File: config.mk
export PLATFORM = asap7
export DESIGN_NAME = pe_cycle_nctx
export DESIGN_NICKNAME = d
export VERILOG_FILES = /design/src/rtl/pe_cycle_nctx_pkg.sv /design/src/rtl/pe_ctx_fsm.sv /design/src/rtl/pe_cycle_nctx.sv
export SDC_FILE = /design/constraint.sdc
export NUM_CORES = 1
export LEC_CHECK = 0
export BUFFER_PORTS_ARGS = -buffer_cell BUFx2_ASAP7_75t_R
export CORE_MARGIN = 1
export CORE_UTILIZATION = 31
export CORNER = BC
export DETAILED_ROUTE_END_ITERATION = 7
export PLACE_DENSITY = 0.51
export SLEW_MARGIN = 20
export SYNTH_ARGS = -nofsm -noshare
export SYNTH_HDL_FRONTEND = slang
export SYNTH_SLANG_ARGS = --single-unit
File: constraint.sdc
# times in ps, capacitances in fF
create_clock -name clk -period 650 [get_ports clk]
set_input_delay 65 -clock clk [delete_from_list [all_inputs] [get_ports clk]]
set_output_delay 65 -clock clk [all_outputs]
set_load 2 [all_outputs]
File: src/rtl/pe_cycle_nctx_pkg.sv
// rtl/pe_cycle_nctx_pkg.sv - shared types and constants for the multi-context cycle PE
// Purpose: context state encoding, reset polarity constant and a clog2 helper.
// Ports: none (package).
package pe_cycle_nctx_pkg;

  typedef enum logic [1:0] {
    ST_IDLE = 2'b00,
    ST_RECV = 2'b01,
    ST_MAC  = 2'b10,
    ST_SEND = 2'b11
  } ctx_state_e;

  // Reset is asserted when rst_ equals this value.
  localparam logic RST_ACTIVE = 1'b1;

  function automatic int clog2(input int value);
    int r;
    r = 0;
    for (int i = 0; i < 31; i++) begin
      if ((1 << i) < value) r = i + 1;
    end
    return r;
  endfunction

endpackage

File: src/rtl/pe_ctx_fsm.sv
// rtl/pe_ctx_fsm.sv - one job context: receive, compute delay, send
// Purpose: per-context state, 8-bit cycle counter, 4-bit flit counter and running sum.
// Ports:
//   clk_i, rst_i   clock, synchronous active-high reset
//   acc_i, data_i  flit accepted by this context this cycle, and its data
//   irdy_i         credit of this context's VC
//   grt_i          this context sends a flit this cycle
//   state_o        current state
//   sum_o, kcnt_o  running sum and current flit index (output index while sending)
//   last_o         current output flit is the final one of the packet
//   req_o, stall_o sending and VC ready / sending and VC blocked
module pe_ctx_fsm
  import pe_cycle_nctx_pkg::*;
#(
  parameter int DATAW   = 31,
  parameter int NIN     = 4,
  parameter int NOUT    = 2,
  parameter int MAC_CYC = 8
) (
  input  logic             clk_i,
  input  logic             rst_i,
  input  logic             acc_i,
  input  logic [DATAW:0]   data_i,
  input  logic             irdy_i,
  input  logic             grt_i,
  output ctx_state_e       state_o,
  output logic [DATAW:0]   sum_o,
  output logic [3:0]       kcnt_o,
  output logic             last_o,
  output logic             req_o,
  output logic             stall_o
);

  localparam logic [3:0] NIN_LAST  = 4'(NIN - 1);
  localparam logic [3:0] NOUT_LAST = 4'(NOUT - 1);
  localparam logic [7:0] MAC_LAST  = 8'(MAC_CYC - 1);

  ctx_state_e     state_q;
  logic [7:0]     cyc_q;
  logic [3:0]     flit_q;   // input count in RECV, output index in SEND
  logic [DATAW:0] sum_q;

  always_ff @(posedge clk_i) begin
    if (rst_i == RST_ACTIVE) begin
      state_q <= ST_IDLE;
      cyc_q   <= '0;
      flit_q  <= '0;
      sum_q   <= '0;
    end else begin
      case (state_q)
        ST_IDLE: if (acc_i) begin
          state_q <= ST_RECV;
          sum_q   <= data_i;        // sum restarts with the first flit
          flit_q  <= 4'd1;
        end
        ST_RECV: if (acc_i) begin
          sum_q <= sum_q + data_i;
          if (flit_q == NIN_LAST) begin
            state_q <= ST_MAC;
            flit_q  <= '0;
            cyc_q   <= '0;
          end else begin
            flit_q <= flit_q + 4'd1;
          end
        end
        ST_MAC: begin
          if (cyc_q == MAC_LAST) begin
            state_q <= ST_SEND;
            cyc_q   <= '0;
          end else begin
            cyc_q <= cyc_q + 8'd1;
          end
        end
        ST_SEND: if (grt_i) begin
          if (flit_q == NOUT_LAST) begin
            state_q <= ST_IDLE;
            flit_q  <= '0;
          end else begin
            flit_q <= flit_q + 4'd1;
          end
        end
        default: state_q <= ST_IDLE;
      endcase
    end
  end

  assign state_o = state_q;
  assign sum_o   = sum_q;
  assign kcnt_o  = flit_q;
  assign last_o  = (flit_q == NOUT_LAST);
  assign req_o   = (state_q == ST_SEND) && irdy_i;
  assign stall_o = (state_q == ST_SEND) && !irdy_i;

endmodule

File: src/rtl/pe_cycle_nctx.sv
// rtl/pe_cycle_nctx.sv - cycle-only PE with NCTX job contexts behind a router local port
// Purpose: input dispatch to contexts, round-robin packet-atomic output arbitration,
//          registered output flit, drop and busy indication.
// Ports:
//   clk, rst_      clock, synchronous active-high reset
//   idata, ivalid  input flit from router
//   irdy           per-VC ready from router
//   odata, ovalid, ovch  registered output flit, valid and VC
//   idrop          flit discarded this cycle (no free context)
//   busy           per-context not-IDLE
module pe_cycle_nctx
  import pe_cycle_nctx_pkg::*;
#(
  parameter int NCTX    = 4,
  parameter int DATAW   = 31,
  parameter int NVC     = 2,
  parameter int VCHW    = 0,
  parameter int NIN     = 4,
  parameter int NOUT    = 2,
  parameter int MAC_CYC = 8
) (
  input  logic              clk,
  input  logic              rst_,
  input  logic [DATAW:0]    idata,
  input  logic              ivalid,
  input  logic [NVC-1:0]    irdy,
  output logic [DATAW:0]    odata,
  output logic              ovalid,
  output logic [VCHW:0]     ovch,
  output logic              idrop,
  output logic [NCTX-1:0]   busy
);

  localparam int CW = clog2(NCTX);
  localparam int VW = VCHW + 1;
  localparam int FW = DATAW + 1;

  ctx_state_e     st   [NCTX];
  logic [DATAW:0] sum  [NCTX];
  logic [3:0]     kcnt [NCTX];
  logic [NCTX-1:0] acc, grt, req, stall, last;

  for (genvar c = 0; c < NCTX; c++) begin : g_ctx
    pe_ctx_fsm #(
      .DATAW(DATAW), .NIN(NIN), .NOUT(NOUT), .MAC_CYC(MAC_CYC)
    ) u_ctx (
      .clk_i   (clk),
      .rst_i   (rst_),
      .acc_i   (acc[c]),
      .data_i  (idata),
      .irdy_i  (irdy[c % NVC]),
      .grt_i   (grt[c]),
      .state_o (st[c]),
      .sum_o   (sum[c]),
      .kcnt_o  (kcnt[c]),
      .last_o  (last[c]),
      .req_o   (req[c]),
      .stall_o (stall[c])
    );
    assign busy[c] = (st[c] != ST_IDLE);
  end

  // Dispatch: a context in RECV keeps the input; otherwise the lowest IDLE one takes it.
  logic recv_found, idle_found;
  always_comb begin
    acc        = '0;
    recv_found = 1'b0;
    idle_found = 1'b0;
    for (int c = 0; c < NCTX; c++) begin
      if (st[c] == ST_RECV) begin
        recv_found = 1'b1;
        acc[c]     = ivalid;
      end
    end
    if (!recv_found) begin
      for (int c = 0; c < NCTX; c++) begin
        if (!idle_found && st[c] == ST_IDLE) begin
          idle_found = 1'b1;
          acc[c]     = ivalid;
        end
      end
    end
    idrop = ivalid && !recv_found && !idle_found && (rst_ != RST_ACTIVE);
  end

  // Output arbitration: the owner keeps the port for the whole packet; a free port
  // is granted round-robin and the grant cycle already sends flit 0.
  logic          own_v_q;
  logic [CW-1:0] own_q, last_q, win;
  logic          send, new_grant;
  int            idx;

  always_comb begin
    grt       = '0;
    win       = '0;
    send      = 1'b0;
    new_grant = 1'b0;
    idx       = 0;
    if (own_v_q) begin
      if (!stall[own_q]) begin
        send = 1'b1;
        win  = own_q;
      end
    end else begin
      for (int i = 1; i <= NCTX; i++) begin
        idx = (int'(last_q) + i) % NCTX;
        if (!new_grant && req[idx]) begin
          new_grant = 1'b1;
          win       = CW'(idx);
        end
      end
      send = new_grant;
    end
    if (send) grt[win] = 1'b1;
  end

  logic [DATAW:0] odata_q;
  logic           ovalid_q;
  logic [VCHW:0]  ovch_q;

  always_ff @(posedge clk) begin
    if (rst_ == RST_ACTIVE) begin
      own_v_q  <= 1'b0;
      own_q    <= '0;
      last_q   <= CW'(NCTX - 1);
      odata_q  <= '0;
      ovalid_q <= 1'b0;
      ovch_q   <= '0;
    end else begin
      ovalid_q <= send;
      if (send) begin
        odata_q <= sum[win] + FW'(kcnt[win]);
        ovch_q  <= VW'(int'(win) % NVC);
        own_v_q <= !last[win];
        own_q   <= win;
      end
      if (new_grant) last_q <= win;
    end
  end

  assign odata  = odata_q;
  assign ovalid = ovalid_q;
  assign ovch   = ovch_q;

endmodule

* Yosys cells after proc, flatten, opt, wreduce, memory -nomap -nowiden
Index checks and enable logic that the tools add are counted.
W data, S select, Z words.
** Word-level totals
- Output and inout bits :: 39
- Input bits :: 37
- Bits in registers :: 223
- Logic and storage cells :: 312
** Cells by class
- $add $sub $neg :: 17
- $lt $le $gt $ge :: 8
- Equality and inequality tests :: 48
- Bitwise gates (word level) :: 6
- Muxes and demuxes :: 142
- Reductions and logical operators :: 69
** Operators with widths (number)
- $mux W32 :: 10
- $pmux W32 S2 :: 4
- $add A32 B32 Y32 :: 4
- $mux W4 :: 24
- $mux W8 :: 12
- $bmux W32 S2 :: 1
- $pmux W8 S2 :: 4
- $mux W2 :: 30
- $pmux W4 S3 :: 4
- $mux W1 :: 41
- $add A32 B4 Y32 :: 1
- $add A8 B1 Y8 const B :: 4
- $eq A8 B3 Y1 const B :: 4
- $pmux W2 S4 :: 4
- $ne A2 B1 Y1 const B :: 12
- $ne A2 B2 Y1 const B :: 12
- $reduce_and A3 Y1 :: 8
- $reduce_and A6 Y1 :: 4
- $reduce_bool A2 Y1 :: 12
- $logic_and A1 B1 Y1 :: 18
- $add A4 B1 Y4 const B :: 4
- $eq A2 B2 Y1 const B :: 8
- $eq A4 B1 Y1 const B :: 4
- $eq A4 B2 Y1 const B :: 4
- 18 further kinds :: 57

* Logic depth before layout (Yosys ltp)
Gate-level depths: netlist (run 1).
- Depth in word-level cells :: 27
- Depth in mapped cells :: 22
- Depth with buffers taken out :: 17

* Modules after synthesis
Synthesis (run 1) repeated with hierarchy kept, for this count alone.
** Unflattened totals
- Cells, all modules :: 3356
- Area, all modules :: 378.934 um^2
** Modules (own cells, without submodules)
- pe_ctx_fsm :: cells an instance 679, instances 4, area each 76.982 um^2
- pe_cycle_nctx :: cells an instance 640, instances 1, area each 71.005 um^2

* Worst setup path before layout (run 1)
No wires, ideal clock.
- Path type :: input -> register
- From :: input port irdy[1]
- To :: register odata_q[14], in the netlist odata[14]
- Path buffers :: 7
- Path slack :: 160.9 ps
- Data required time :: 640.8 ps
- Data arrival time :: 480.0 ps
- Stages on the path :: 22
- Cell sequence :: BUFx2 NOR2x1 AO221x1 OA21x2 BUFx6f NOR2x1 OAI21x1 BUFx2 BUFx2 BUFx2 OA22x2 NAND2x1 AND2x2 FAx1 AO21x1 AND4x1 OR3x1 BUFx3 BUFx3 NOR3x1 AO21x1 AO32x1
** On the way
- Cells in the longest elaborated chain, start to end :: 23
- Elaborated cells on any way between the ends :: 48
** Ends and longest elaborated chain
- from (decl) :: line pe_cycle_nctx.sv:26 : input logic [NVC-1:0] irdy,
- $logic_and A1 B1 Y1 :: line pe_ctx_fsm.sv:91 : assign req_o = (state_q == ST_SEND) && irdy_i;
- $bmux W1 S2 :: line pe_cycle_nctx.sv:107 : if (!new_grant && req[idx]) begin
- $mux W1 (not written as such) (2 in series) :: line pe_cycle_nctx.sv:107
- $mux W1 :: line pe_cycle_nctx.sv:107
- $mux W1 :: line pe_cycle_nctx.sv:99 : if (own_v_q) begin
- $logic_not A1 Y1 :: line pe_cycle_nctx.sv:107
- $logic_and A1 B1 Y1 :: line pe_cycle_nctx.sv:107
- $mux W1 :: line pe_cycle_nctx.sv:107
- (+5 left out)
- $logic_not A1 Y1 :: line pe_cycle_nctx.sv:107
- $logic_and A1 B1 Y1 :: line pe_cycle_nctx.sv:107
- $mux W2 :: line pe_cycle_nctx.sv:107
- $mux W2 :: line pe_cycle_nctx.sv:99
- $not A2 Y3 (not written as such) :: line pe_cycle_nctx.sv:132 : odata_q <= sum[win] + FW'(kcnt[win]);
- $bmux W32 S2 or $bmux W4 S2 (tied branches) :: line pe_cycle_nctx.sv:132
- $mux W32 (not written as such) or $mux W4 (tied branches) (2 in series) :: line pe_cycle_nctx.sv:132
- $add A32 B4 Y32 :: line pe_cycle_nctx.sv:132
- to (signal assigned) :: line pe_cycle_nctx.sv:132
- to (decl) :: line pe_cycle_nctx.sv:117 : logic [DATAW:0] odata_q;
Several ways; a longest one is shown, not always the timed one. The select of a mux whose other input is x is not followed.
A chain may end at the register's enable or synchronous reset.

* Worst setup path after layout (run 1)
- From :: register g_ctx[0].u_ctx.state_q[1]
- To :: register odata_q[18], in the netlist odata[18]
** On the way
- Cells in the longest elaborated chain, start to end :: 24
- Elaborated cells on any way between the ends :: 46
** Ends and longest elaborated chain
- from (decl) :: line pe_ctx_fsm.sv:38 : ctx_state_e state_q;
- from (signal assigned) :: line pe_ctx_fsm.sv:45 : state_q <= ST_IDLE;
- from (signal assigned) :: line pe_ctx_fsm.sv:52 : state_q <= ST_RECV;
- from (signal assigned) :: line pe_ctx_fsm.sv:59 : state_q <= ST_MAC;
- $eq A2 B2 Y1 (*) :: line pe_ctx_fsm.sv:91, pe_ctx_fsm.sv:92
- $logic_and A1 B1 Y1 :: line pe_ctx_fsm.sv:91
- $bmux W1 S2 :: line pe_cycle_nctx.sv:107
- $mux W1 (not written as such) (2 in series) :: line pe_cycle_nctx.sv:107
- $mux W1 :: line pe_cycle_nctx.sv:107
- $mux W1 :: line pe_cycle_nctx.sv:99
- $logic_not A1 Y1 :: line pe_cycle_nctx.sv:107
- $logic_and A1 B1 Y1 :: line pe_cycle_nctx.sv:107
- (+6 left out)
- $logic_not A1 Y1 :: line pe_cycle_nctx.sv:107
- $logic_and A1 B1 Y1 :: line pe_cycle_nctx.sv:107
- $mux W2 :: line pe_cycle_nctx.sv:107
- $mux W2 :: line pe_cycle_nctx.sv:99
- $not A2 Y3 (not written as such) :: line pe_cycle_nctx.sv:132
- $bmux W32 S2 or $bmux W4 S2 (tied branches) :: line pe_cycle_nctx.sv:132
- $mux W32 (not written as such) or $mux W4 (tied branches) (2 in series) :: line pe_cycle_nctx.sv:132
- $add A32 B4 Y32 :: line pe_cycle_nctx.sv:132
Every way passes the cells marked *; elsewhere a longest branch is shown, timed or not. The select of a mux whose other input is x is not followed.

==> results of run 1 <==
==> report_power, final <==
| group | switching, µW | leakage, µW | internal, µW |
|---|---|---|---|
| Combinational | 874 | 0.190 | 808 |
| Clock | 226 | 0.00640 | 266 |
| Sequential | 151 | 0.0363 | 683 |
| Total | 1250 | 0.232 | 1760 |
==> cell usage after synthesis (6+ instances only) <==
library cell  number
BUFx6f             6
OA22x2            61
MAJx2            100
AND2x2           170
OR2x2             51
FAx1               9
AND4x1            45
XNOR2x2          129
OR4x1             57
NOR2x1            86
AO32x1            21
OAI22x1           30
OR5x1             10
DFFHQNx1         222
AND5x1            14
INVx1            295
NOR3x1            11
AOI211x1          26
AO22x1            27
OA21x2           154
BUFx3              8
OA31x2             7
NAND2x1          197
OAI21x1           54
OA222x2            6
XOR2x2            21
OR3x1            167
AO21x1           228
AOI22x1           21
NAND3x1           13
OA211x2          142
AOI21x1           69
AO221x1           32
AND3x1           142
BUFx2            194
==> stage by stage <==
| step | total power (µW) | cells | area, µm² | hold slack [ps] | setup WS, ps |
|---|---|---|---|---|---|
| after global placement | 2521 | 3040 | 326.4 | 37.59 | 135.7 |
| after detailed placement | 2516 | 3041 | 326.6 | 36.98 | 129.3 |
| after global routing | 3094 | 3069 | 333.4 | 32.65 | 108.3 |
| after floorplan | 2309 | 2846 | 325.1 | 34.34 | 160.9 |
| final | 3009 | 3069 | 333.4 | 35.74 | 120.1 |
| after CTS | 3001 | 3069 | 333.4 | 31.59 | 128.0 |
==> layer usage <==
metal  GRT usage, %  vias up  wire length [µm]
M5            1.224        0               193
M7                0        -                 0
M6                0        0                 0
M2            23.15    15289              4011
M4            1.794      124               794
M3            19.76     1507              4805
M1                -     9915                 -
==> cells by family (layout without fill, tap and decap cells) <==
group,count (synthesis),count (layout)
flip-flops,222,222
AND/OR/NAND/NOR,966,966
AO/OA/AOI/OAI,894,894
adder cells (fa/ha/maj),109,109
XOR/XNOR,150,150
buffers and inverters,505,430
==> worst max-delay path, stage by stage (launching register included) <==
cell      delay, ps
DFFHQNx1         90
NOR2x2           23
AO32x1           33
OA211x2          32
OA31x2           23
OR3x2            44
OA22x2           28
NAND2x1          12
AND2x2           20
FAx1             24
AO21x1           22
AND4x1           18
OR3x1            45
BUFx3            34
OR2x2            23
OA211x2          23
OA21x2           18
==> sequential cells by signal, summed over array words and instances (netlist names) <==
name                 count
g_ctx.u_ctx.state_o      8
own_v_q                  1
last_q                   2
odata                   32
ovalid                   1
g_ctx.u_ctx.sum_o      128
g_ctx.u_ctx.cyc_q       32
own_q                    2
g_ctx.u_ctx.kcnt_o      16
==> cell type report <==
type / count / area, µm² / area share [%]
Inverter: 297 / 13.06 / 3.919
Multi-Input combinational cell: 2119 / 231.7 / 69.51
Clock inverter: 5 / 0.6998 / 0.2099
Sequential cell: 222 / 64.74 / 19.42
Timing Repair Buffer: 105 / 8.398 / 2.519
Tap cell: 298 / 8.690 / 2.607
Clock buffer: 23 / 6.065 / 1.819
==> worst max path at each step <==
stage / endpoint / slack [ps] / cells past startpoint
2_1_floorplan: odata[14]$_SDFFE_PP0P_ / 161 / 22
3_3_place_gp: odata[18]$_SDFFE_PP0P_ / 136 / 16
3_5_place_dp: odata[18]$_SDFFE_PP0P_ / 129 / 16
4_1_cts: odata[18]$_SDFFE_PP0P_ / 128 / 16
5_1_grt: odata[13]$_SDFFE_PP0P_ / 108 / 16
6_report: odata[18]$_SDFFE_PP0P_ / 120 / 16
==> results.yml, run 1 <==
placement:
  hpwl_um: 7034
  gp_congestion: 0.6021
  io_buffers: 75
clock_network:
  post_cts_resized: 0
  cts_buffers: 16
  post-cts-setup-buffer-count: 0
  insertion_delay_ps: 68
  cts_tree: "done"
  ctsHoldBuffers: 0
  clock_sinks: 222
  cts_htree_levels: 1
  cts_root_buffer: "BUFx8"
  path_clk_slew_ps: 14
  cts_buffer_depth: 3
finish:
  antennaDiodeCount: 0
  final_util_pct: 32.08
  layout_commonest_cell: "INVx1"
  layout-drive-gt1-share_pct: 35.91
  fillers: 5038
  fin_nets: 2807
  area_growth_pct: 2.529
  final_cell_mix: "INVx1, AO21x1, DFFHQNx1"
synth:
  synthFlopType: "DFFHQNx1"
  synth_cell_types: 45
  synth_comb_area_leader: "compound AO/OA/AOI/OAI gates"
  synth_top_area_share_pct: 19.91
  ys_ff_latch: 222
  synth.net_count: 2892
  synth_area_leaders: "DFFHQNx1, XNOR2x2, AO21x1"
  postSynthCellCount: 2846
  synth_compound_area_share_pct: 32.00
  synthArstFlopShare_pct: 0
  yosysSeqAreaShare_pct: 19.91
  synth_simple_gate_area_share_pct: 27.25
  synth_adder_area_share_pct: 4.601
  syn_avg_cell_area_um2: 0.1142
  ys_warn_count: 1
  yosysTopAreaCell: "DFFHQNx1"
  syn_area_um2: 325.1
  synth_xor_area_share_pct: 7.399
pwr:
  p_per_area_nw_per_um2: 9025
  vdd_drop_max_v: 0.002790
  total_leakage_power_uw: 0.2324
setup_path:
  worstPathMaxFanout: 17
  cp-startpoint: "g_ctx[0].u_ctx.state_o[1]$_SDFFE_PP0P_"
  cp-end-kind: "register"
  timing.rr.end: "odata[18]$_SDFFE_PP0P_"
  cp.required_ps: 712
  ff2ff_path_depth: 16
  path_class: "reg -> reg"
  crit_arrival_ps: 592
  worst-r2r-setup-slack_ps: 120
  startpoint_type: "register"
  r2r-start: "g_ctx[0].u_ctx.state_o[1]$_SDFFE_PP0P_"
outcome:
  status: "finished, final reports clean"
worst_hold_path:
  min_to: "g_ctx[0].u_ctx.cyc_q[6]$_SDFFE_PP0P_"
  hp-start: "rst_"
  hold_path.class: "in -> reg"
  worstHoldPathCells: 2
die:
  rows: 119
  initial_core_util_pct: 31.29
  pin_count: 76
  core_area_um2: 1039
  dieHeight_um: 34.39
  die-area_um2: 1182
  dieWidth_um: 34.39
timing:
  grt_setup_unrepaired: "no"
  fin_tns_setup_ps: 0
  fmax_mhz: 1887
  finalMaxSlewViolations: 0
  finalClockSkew_ps: 7.513
  tightest_slew_ps: 230.7
  relSlewSlack_pct: 27.91
  fin_crit_ps: 529.9
  hold_viol_final: 0
  post-route-period-util_pct: 81.53
  setup_viol: 0
route:
  drtPass1Iterations: 6
  wire_per_inst_um: 3.195
  ant_nets: 0
  drc: 0
  drt_iter0_drc: 669
  viasPerCell: 8.744
  vias: 26835
  routed_wl_um: 9805
global_route:
  grt_start_max_net_pins: 71
  gr-usage-all-layers_pct: 9.511
  grt_overflow_total: 0
  grt_pass1_wl_um: 14040
  grt_pass1_vias: 22683
run:
  cap_violations: 0
Note: power is estimated with default switching activity, not from simulation.
==> inputs of run 2 (changes only) <==
==> constraint.sdc (replaced) <==
# times in ps, capacitances in fF
create_clock -name clk -period 540 [get_ports clk]
set_input_delay 54 -clock clk [delete_from_list [all_inputs] [get_ports clk]]
set_output_delay 54 -clock clk [all_outputs]
set_load 2 [all_outputs]
==> run 2 against run 1 <==
Fmax is 7.0% higher. Critical path depth stayed put. Total power is 21% higher. Critical path type unchanged.
==> results.yml, run 2 (synthesis results as in run 1) <==
die:
  initial_core_util_pct: 31.29
  dieWidth_um: 34.39
  dieHeight_um: 34.39
  rows: 119
  die-area_um2: 1182
  core_area_um2: 1039
  pin_count: 76
timing:
  fin_ws_ps: 44.67
  fin_crit_ps: 495.3
  tightest_slew_ps: 148.6
  setup_viol: 0
  fin_tns_setup_ps: 0
  fmax_mhz: 2019
  hold_viol_final: 0
  finalClockSkew_ps: 7.847
  grt_setup_unrepaired: "no"
  finalMaxSlewViolations: 0
  relSlewSlack_pct: 53.55
  post-route-period-util_pct: 91.73
placement:
  gp_congestion: 0.5920
  io_buffers: 75
  hpwl_um: 6961
  pre_cts_ws_ps: 39.69
finish:
  layout_commonest_cell: "INVx1"
  layout-drive-gt1-share_pct: 36.07
  largest_reg_flops: 128
  final_util_pct: 32.17
  fin_nets: 2814
  area_growth_pct: 2.816
  final_cell_mix: "INVx1, AO21x1, DFFHQNx1"
  antennaDiodeCount: 0
global_route:
  gr-usage-all-layers_pct: 9.376
  grt_start_max_net_pins: 67
  grt_pass1_wl_um: 13890
  grt_overflow_total: 0
  grt_pass1_vias: 22514
clock_network:
  path_clk_slew_ps: 14
  ctsHoldBuffers: 0
  post-cts-setup-buffer-count: 0
  cts_htree_levels: 1
  post_cts_resized: 0
  cts_root_buffer: "BUFx8"
  cts_tree: "done"
  cts_buffers: 16
  clock_sinks: 222
  cts_buffer_depth: 3
  insertion_delay_ps: 69
outcome:
  status: "finished, final reports clean"
pwr:
  total_leakage_power_uw: 0.2339
  vdd_drop_max_v: 0.003597
  power_uw: 3627
  p_per_area_nw_per_um2: 10850
route:
  wl_m4_um: 733
  drt_iter0_drc: 563
  wl_m2_um: 4018
  vias: 26477
  ant_nets: 0
  drtPass1Iterations: 4
  viasPerCell: 8.608
  drc: 0
  wl_m3_um: 4722
  routed_wl_um: 9686
  wire_per_inst_um: 3.149
setup_path:
  worst-r2r-setup-slack_ps: 45
  crit_arrival_ps: 552
  path_class: "reg -> reg"
  timing.rr.end: "odata[27]$_SDFFE_PP0P_"
  cp.required_ps: 596
  cp-end-kind: "register"
  startpoint_type: "register"
  r2r-start: "own_q[0]$_SDFFE_PP0P_"
  ff2ff_path_depth: 16
  worstPathMaxFanout: 12
worst_hold_path:
  hp-start: "idata[0]"
  min_to: "g_ctx[3].u_ctx.sum_o[0]$_SDFFE_PP0P_"
  worstHoldPathCells: 3
  hold_path.class: "in -> reg"
run:
  cap_violations: 0
[run 2: critical path, stage by stage, from the launching register on]
cell and delay (ps):
DFFHQNx1 58, NOR2x1 17, AO32x1 29, OA21x2 27, OR2x2 20, AO221x1 46, OA22x2 30, NAND2x1 11
AND2x2 20, FAx1 24, AO21x1 22, AND4x1 19, OR3x1 45, BUFx3 32, NOR3x1 29, AND4x1 27
AO221x1 15
[run 2: how the worst max path moves through the flow]
stage	startpoint	end	cells past startpoint
after floorplan	irdy[1]	odata[14]$_SDFFE_PP0P_	22
after global placement	irdy[1]	odata[27]$_SDFFE_PP0P_	17
after detailed placement	irdy[1]	odata[27]$_SDFFE_PP0P_	17
after CTS	own_q[0]$_SDFFE_PP0P_	odata[27]$_SDFFE_PP0P_	16
after global routing	own_q[0]$_SDFFE_PP0P_	odata[27]$_SDFFE_PP0P_	16
final	own_q[0]$_SDFFE_PP0P_	odata[27]$_SDFFE_PP0P_	16
[run 2: layer usage]
layer | global-route usage [%] | part of all wire, % | vias to the layer above
M3 | 19.33 | 49 | 1344
M7 | 0 | 0 | -
M4 | 1.768 | 7.6 | 108
M6 | 0 | 0 | 0
M2 | 22.84 | 41 | 15093
M5 | 1.378 | 2.2 | 2
M1 | - | - | 9930
[run 2: final cells by class]
class                      instances  area [µm²]
clock buffer                      25       6.371
clock inverter                     3      0.5686
fill                            5030       705.0
inverter                         297       13.06
multi-input combinational       2119       231.7
sequential                       222       64.74
tap                              298       8.690
timing repair buffer             112       9.156
[run 2: where the power goes]
group	internal (µW)	switching [µW]	leakage, µW
sequential	823	170	0.0363
clock	333	269	0.00658
combinational	972	1060	0.191
[run 2: through the flow]
step                instances  instance area [µm²]  hold WS, ps
floorplan                2846                325.1        34.34
global placement         3046                326.9        35.34
detailed placement       3048                327.4        35.62
CTS                      3076                334.3        14.79
global route             3076                334.3        17.38
finish                   3076                334.3        23.33
==> inputs of run 3 (changes only) <==
--- a/config.mk
+++ b/config.mk
@@ -6,7 +6,7 @@
 export NUM_CORES = 1
 export LEC_CHECK = 0
 export BUFFER_PORTS_ARGS = -buffer_cell BUFx2_ASAP7_75t_R
-export CORE_MARGIN = 1
+export CORE_MARGIN = 1.2
 export CORE_UTILIZATION = 31
 export CORNER = BC
 export DETAILED_ROUTE_END_ITERATION = 7
@@ -14,4 +14,6 @@
 export SLEW_MARGIN = 20
 export SYNTH_ARGS = -nofsm -noshare
 export SYNTH_HDL_FRONTEND = slang
+export SYNTH_HIERARCHICAL = 1
+export SYNTH_MINIMUM_KEEP_SIZE = 0
 export SYNTH_SLANG_ARGS = --single-unit
==> run 3 against run 2 <==
First-iteration DRC count is 38% higher. Sequential cell count unchanged. Synthesized cell count up 18%. Critical endpoint is now odata[30]$_SDFFE_PP0P_. Critical path depth grew 1. Cell area grew 18%.
==> results.yml, run 3 <==
outcome:
  status: "finished, final reports clean"
global_route:
  grt_start_max_net_pins: 46
  gr-usage-all-layers_pct: 10.26
  grt_pass1_wl_um: 17580
  grt_pass1_vias: 27611
  grt_overflow_total: 0
synth:
  synth.net_count: 3398
  yosysMostFrequentCell: "AND2x2"
  postSynthCellCount: 3356
  yosysSeqAreaShare_pct: 17.08
  synth_area_leaders: "DFFHQNx1, AND2x2, XNOR2x2"
  synthArstFlopShare_pct: 0
  synthFlopType: "DFFHQNx1"
  synth_cell_types: 53
  syn_avg_cell_area_um2: 0.1129
  ys_warn_count: 36
  ys_top_cells_by_count: "AND2x2, INVx1, AO21x1, AND3x1, DFFHQNx1"
  synth_top_area_share_pct: 17.08
  syn_area_um2: 378.9
  yosysTopAreaCell: "DFFHQNx1"
  ys_ff_latch: 222
die:
  dieHeight_um: 37.36
  die-area_um2: 1396
  core_area_um2: 1206
  pin_count: 76
  initial_core_util_pct: 31.43
  rows: 128
  dieWidth_um: 37.36
finish:
  antennaDiodeCount: 0
  layout-drive-gt1-share_pct: 38.08
  final_cell_mix: "AND2x2, INVx1, AO21x1"
  fin_nets: 3372
  largest_reg_flops: 128
  layout_commonest_cell: "AND2x2"
  area_growth_pct: 3.671
  fillers: 5944
  fin_area_um2: 392.8
  stdcell_count: 3661
timing:
  finalMaxSlewViolations: 0
  holdWs_ps: 26.01
  relSlewSlack_pct: 45.24
  grt_setup_unrepaired: "no"
  fmax_mhz: 2070
  finalClockSkew_ps: 7.978
  hold_viol_final: 0
  fin_crit_ps: 483.0
  post-route-period-util_pct: 89.45
  setup_viol: 0
  tightest_slew_ps: 175.2
  fin_tns_setup_ps: 0
setup_path:
  path_class: "reg -> reg"
  timing.rr.end: "odata[30]$_SDFFE_PP0P_"
  crit_arrival_ps: 543
  worst-r2r-setup-slack_ps: 57
  cp.required_ps: 600
  startpoint_type: "register"
  cp-end-kind: "register"
  worstPathMaxFanout: 24
  ff2ff_path_depth: 17
  r2r-start: "g_ctx[3].u_ctx/state_o[0]$_SDFFE_PP0P_"
route:
  vias: 33121
  wire_per_inst_um: 3.431
  drtPass1Iterations: 6
  viasPerCell: 9.047
  drc: 0
  ant_nets: 0
  drt_iter0_drc: 775
  routed_wl_um: 12560
worst_hold_path:
  min_to: "g_ctx[3].u_ctx/sum_o[0]$_SDFFE_PP0P_"
  worstHoldPathCells: 3
  hp-start: "idata[0]"
  hold_path.class: "in -> reg"
clock_network:
  clock_sinks: 222
  ctsHoldBuffers: 0
  post_cts_resized: 0
  post-cts-setup-buffer-count: 0
  cts_tree: "done"
  cts_buffers: 17
  cts_root_buffer: "BUFx8"
  cts_buffer_depth: 3
  insertion_delay_ps: 72
  path_clk_slew_ps: 13
  cts_htree_levels: 1
placement:
  gp_congestion: 0.6234
  placedInstanceArea_um2: 384.8
  io_buffers: 75
  hpwl_um: 9383
  placed_cells_incl_taps: 3632
run:
  cap_violations: 0
pwr:
  p_per_area_nw_per_um2: 7660
  vdd_drop_max_v: 0.003480
  total_leakage_power_uw: 0.2841
-- run 3: cell types whose count changed after synthesis, moves of 48 or more --
cell,delta
BUFx2,-55
AND2x2,+144
INVx2,+51
AO21x1,+51
OA22x2,-48
AND3x1,+88
-- run 3: through the flow --
stage / worst slack, ps / total power, µW / util [%]
floorplan: 28.42 / 2084 / -
global placement: 58.76 / 2333 / 31.92
detailed placement: 58.20 / 2330 / 31.92
CTS: 61.70 / 3003 / 32.59
global route: 42.49 / 3092 / 32.59
finish: 56.99 / 3009 / 32.59
-- run 3: metal layers --
| layer | track usage (%) | vias to the layer above | routed length, µm |
|---|---|---|---|
| M2 | 26.12 | 18833 | 5221 |
| M3 | 19.25 | 2068 | 5641 |
| M6 | 0 | 0 | 2 |
| M7 | 0 | - | 0 |
| M1 | - | 12069 | - |
| M4 | 2.865 | 149 | 1380 |
| M5 | 1.726 | 2 | 316 |
-- run 3: worst max path at each step --
stage	from	to	depth (start not counted)	slack (ps)
final	g_ctx[3].u_ctx/state_o[0]$_SDFFE_PP0P_	odata[30]$_SDFFE_PP0P_	17	57
after global routing	g_ctx[3].u_ctx/state_o[0]$_SDFFE_PP0P_	odata[30]$_SDFFE_PP0P_	17	42
after CTS	g_ctx[3].u_ctx/state_o[0]$_SDFFE_PP0P_	odata[30]$_SDFFE_PP0P_	17	62
after detailed placement	irdy[0]	odata[30]$_SDFFE_PP0P_	18	58
after global placement	irdy[0]	odata[30]$_SDFFE_PP0P_	18	59
after floorplan	g_ctx[3].u_ctx/state_o[0]$_SDFFE_PP0P_	odata[22]$_SDFFE_PP0P_	24	28
-- run 3: cell families (layout without fill, tap and decap cells) --
family                     Yosys count  count (layout)  synth area share, %
and+or+nand+nor                   1265            1265                30.60
AOI/OAI and AO/OA                 1077            1077                33.84
buffers and inverters              540             524                8.222
adders and majority gates           69              69                2.486
DFF                                222             222                17.08
xor gates and xnor gates           183             183                7.761
-- run 3: where the power goes --
group | total, µW | leakage (µW) | switching, µW | internal [µW]
sequential | 829 | 0.0364 | 83.9 | 745
combinational | 1500 | 0.240 | 830 | 667
clock | 684 | 0.00782 | 289 | 395
-- run 3: critical path: stages (launching register included) --
cell and delay (ps):
DFFHQNx1 38, BUFx3 30, OR3x1 29, INVx1 10
AOI211x1 18, AO21x1 23, NAND2x1 43, AND2x2 47
AOI21x1 22, INVx1 15, FAx1 25, INVx1 12
MAJx2 20, AO21x1 17, MAJx2 32, AND5x2 40
AND3x1 22, OA31x2 20
-- run 3: cell type report --
type,instances,area (µm²),area share (%)
Sequential cell,222,64.74,16.48
Clock buffer,23,7.232,1.841
Clock inverter,6,0.8456,0.2153
Multi-Input combinational cell,2594,283.0,72.05
Timing Repair Buffer,117,9.200,2.342
Inverter,378,18.43,4.691
Tap cell,321,9.360,2.383
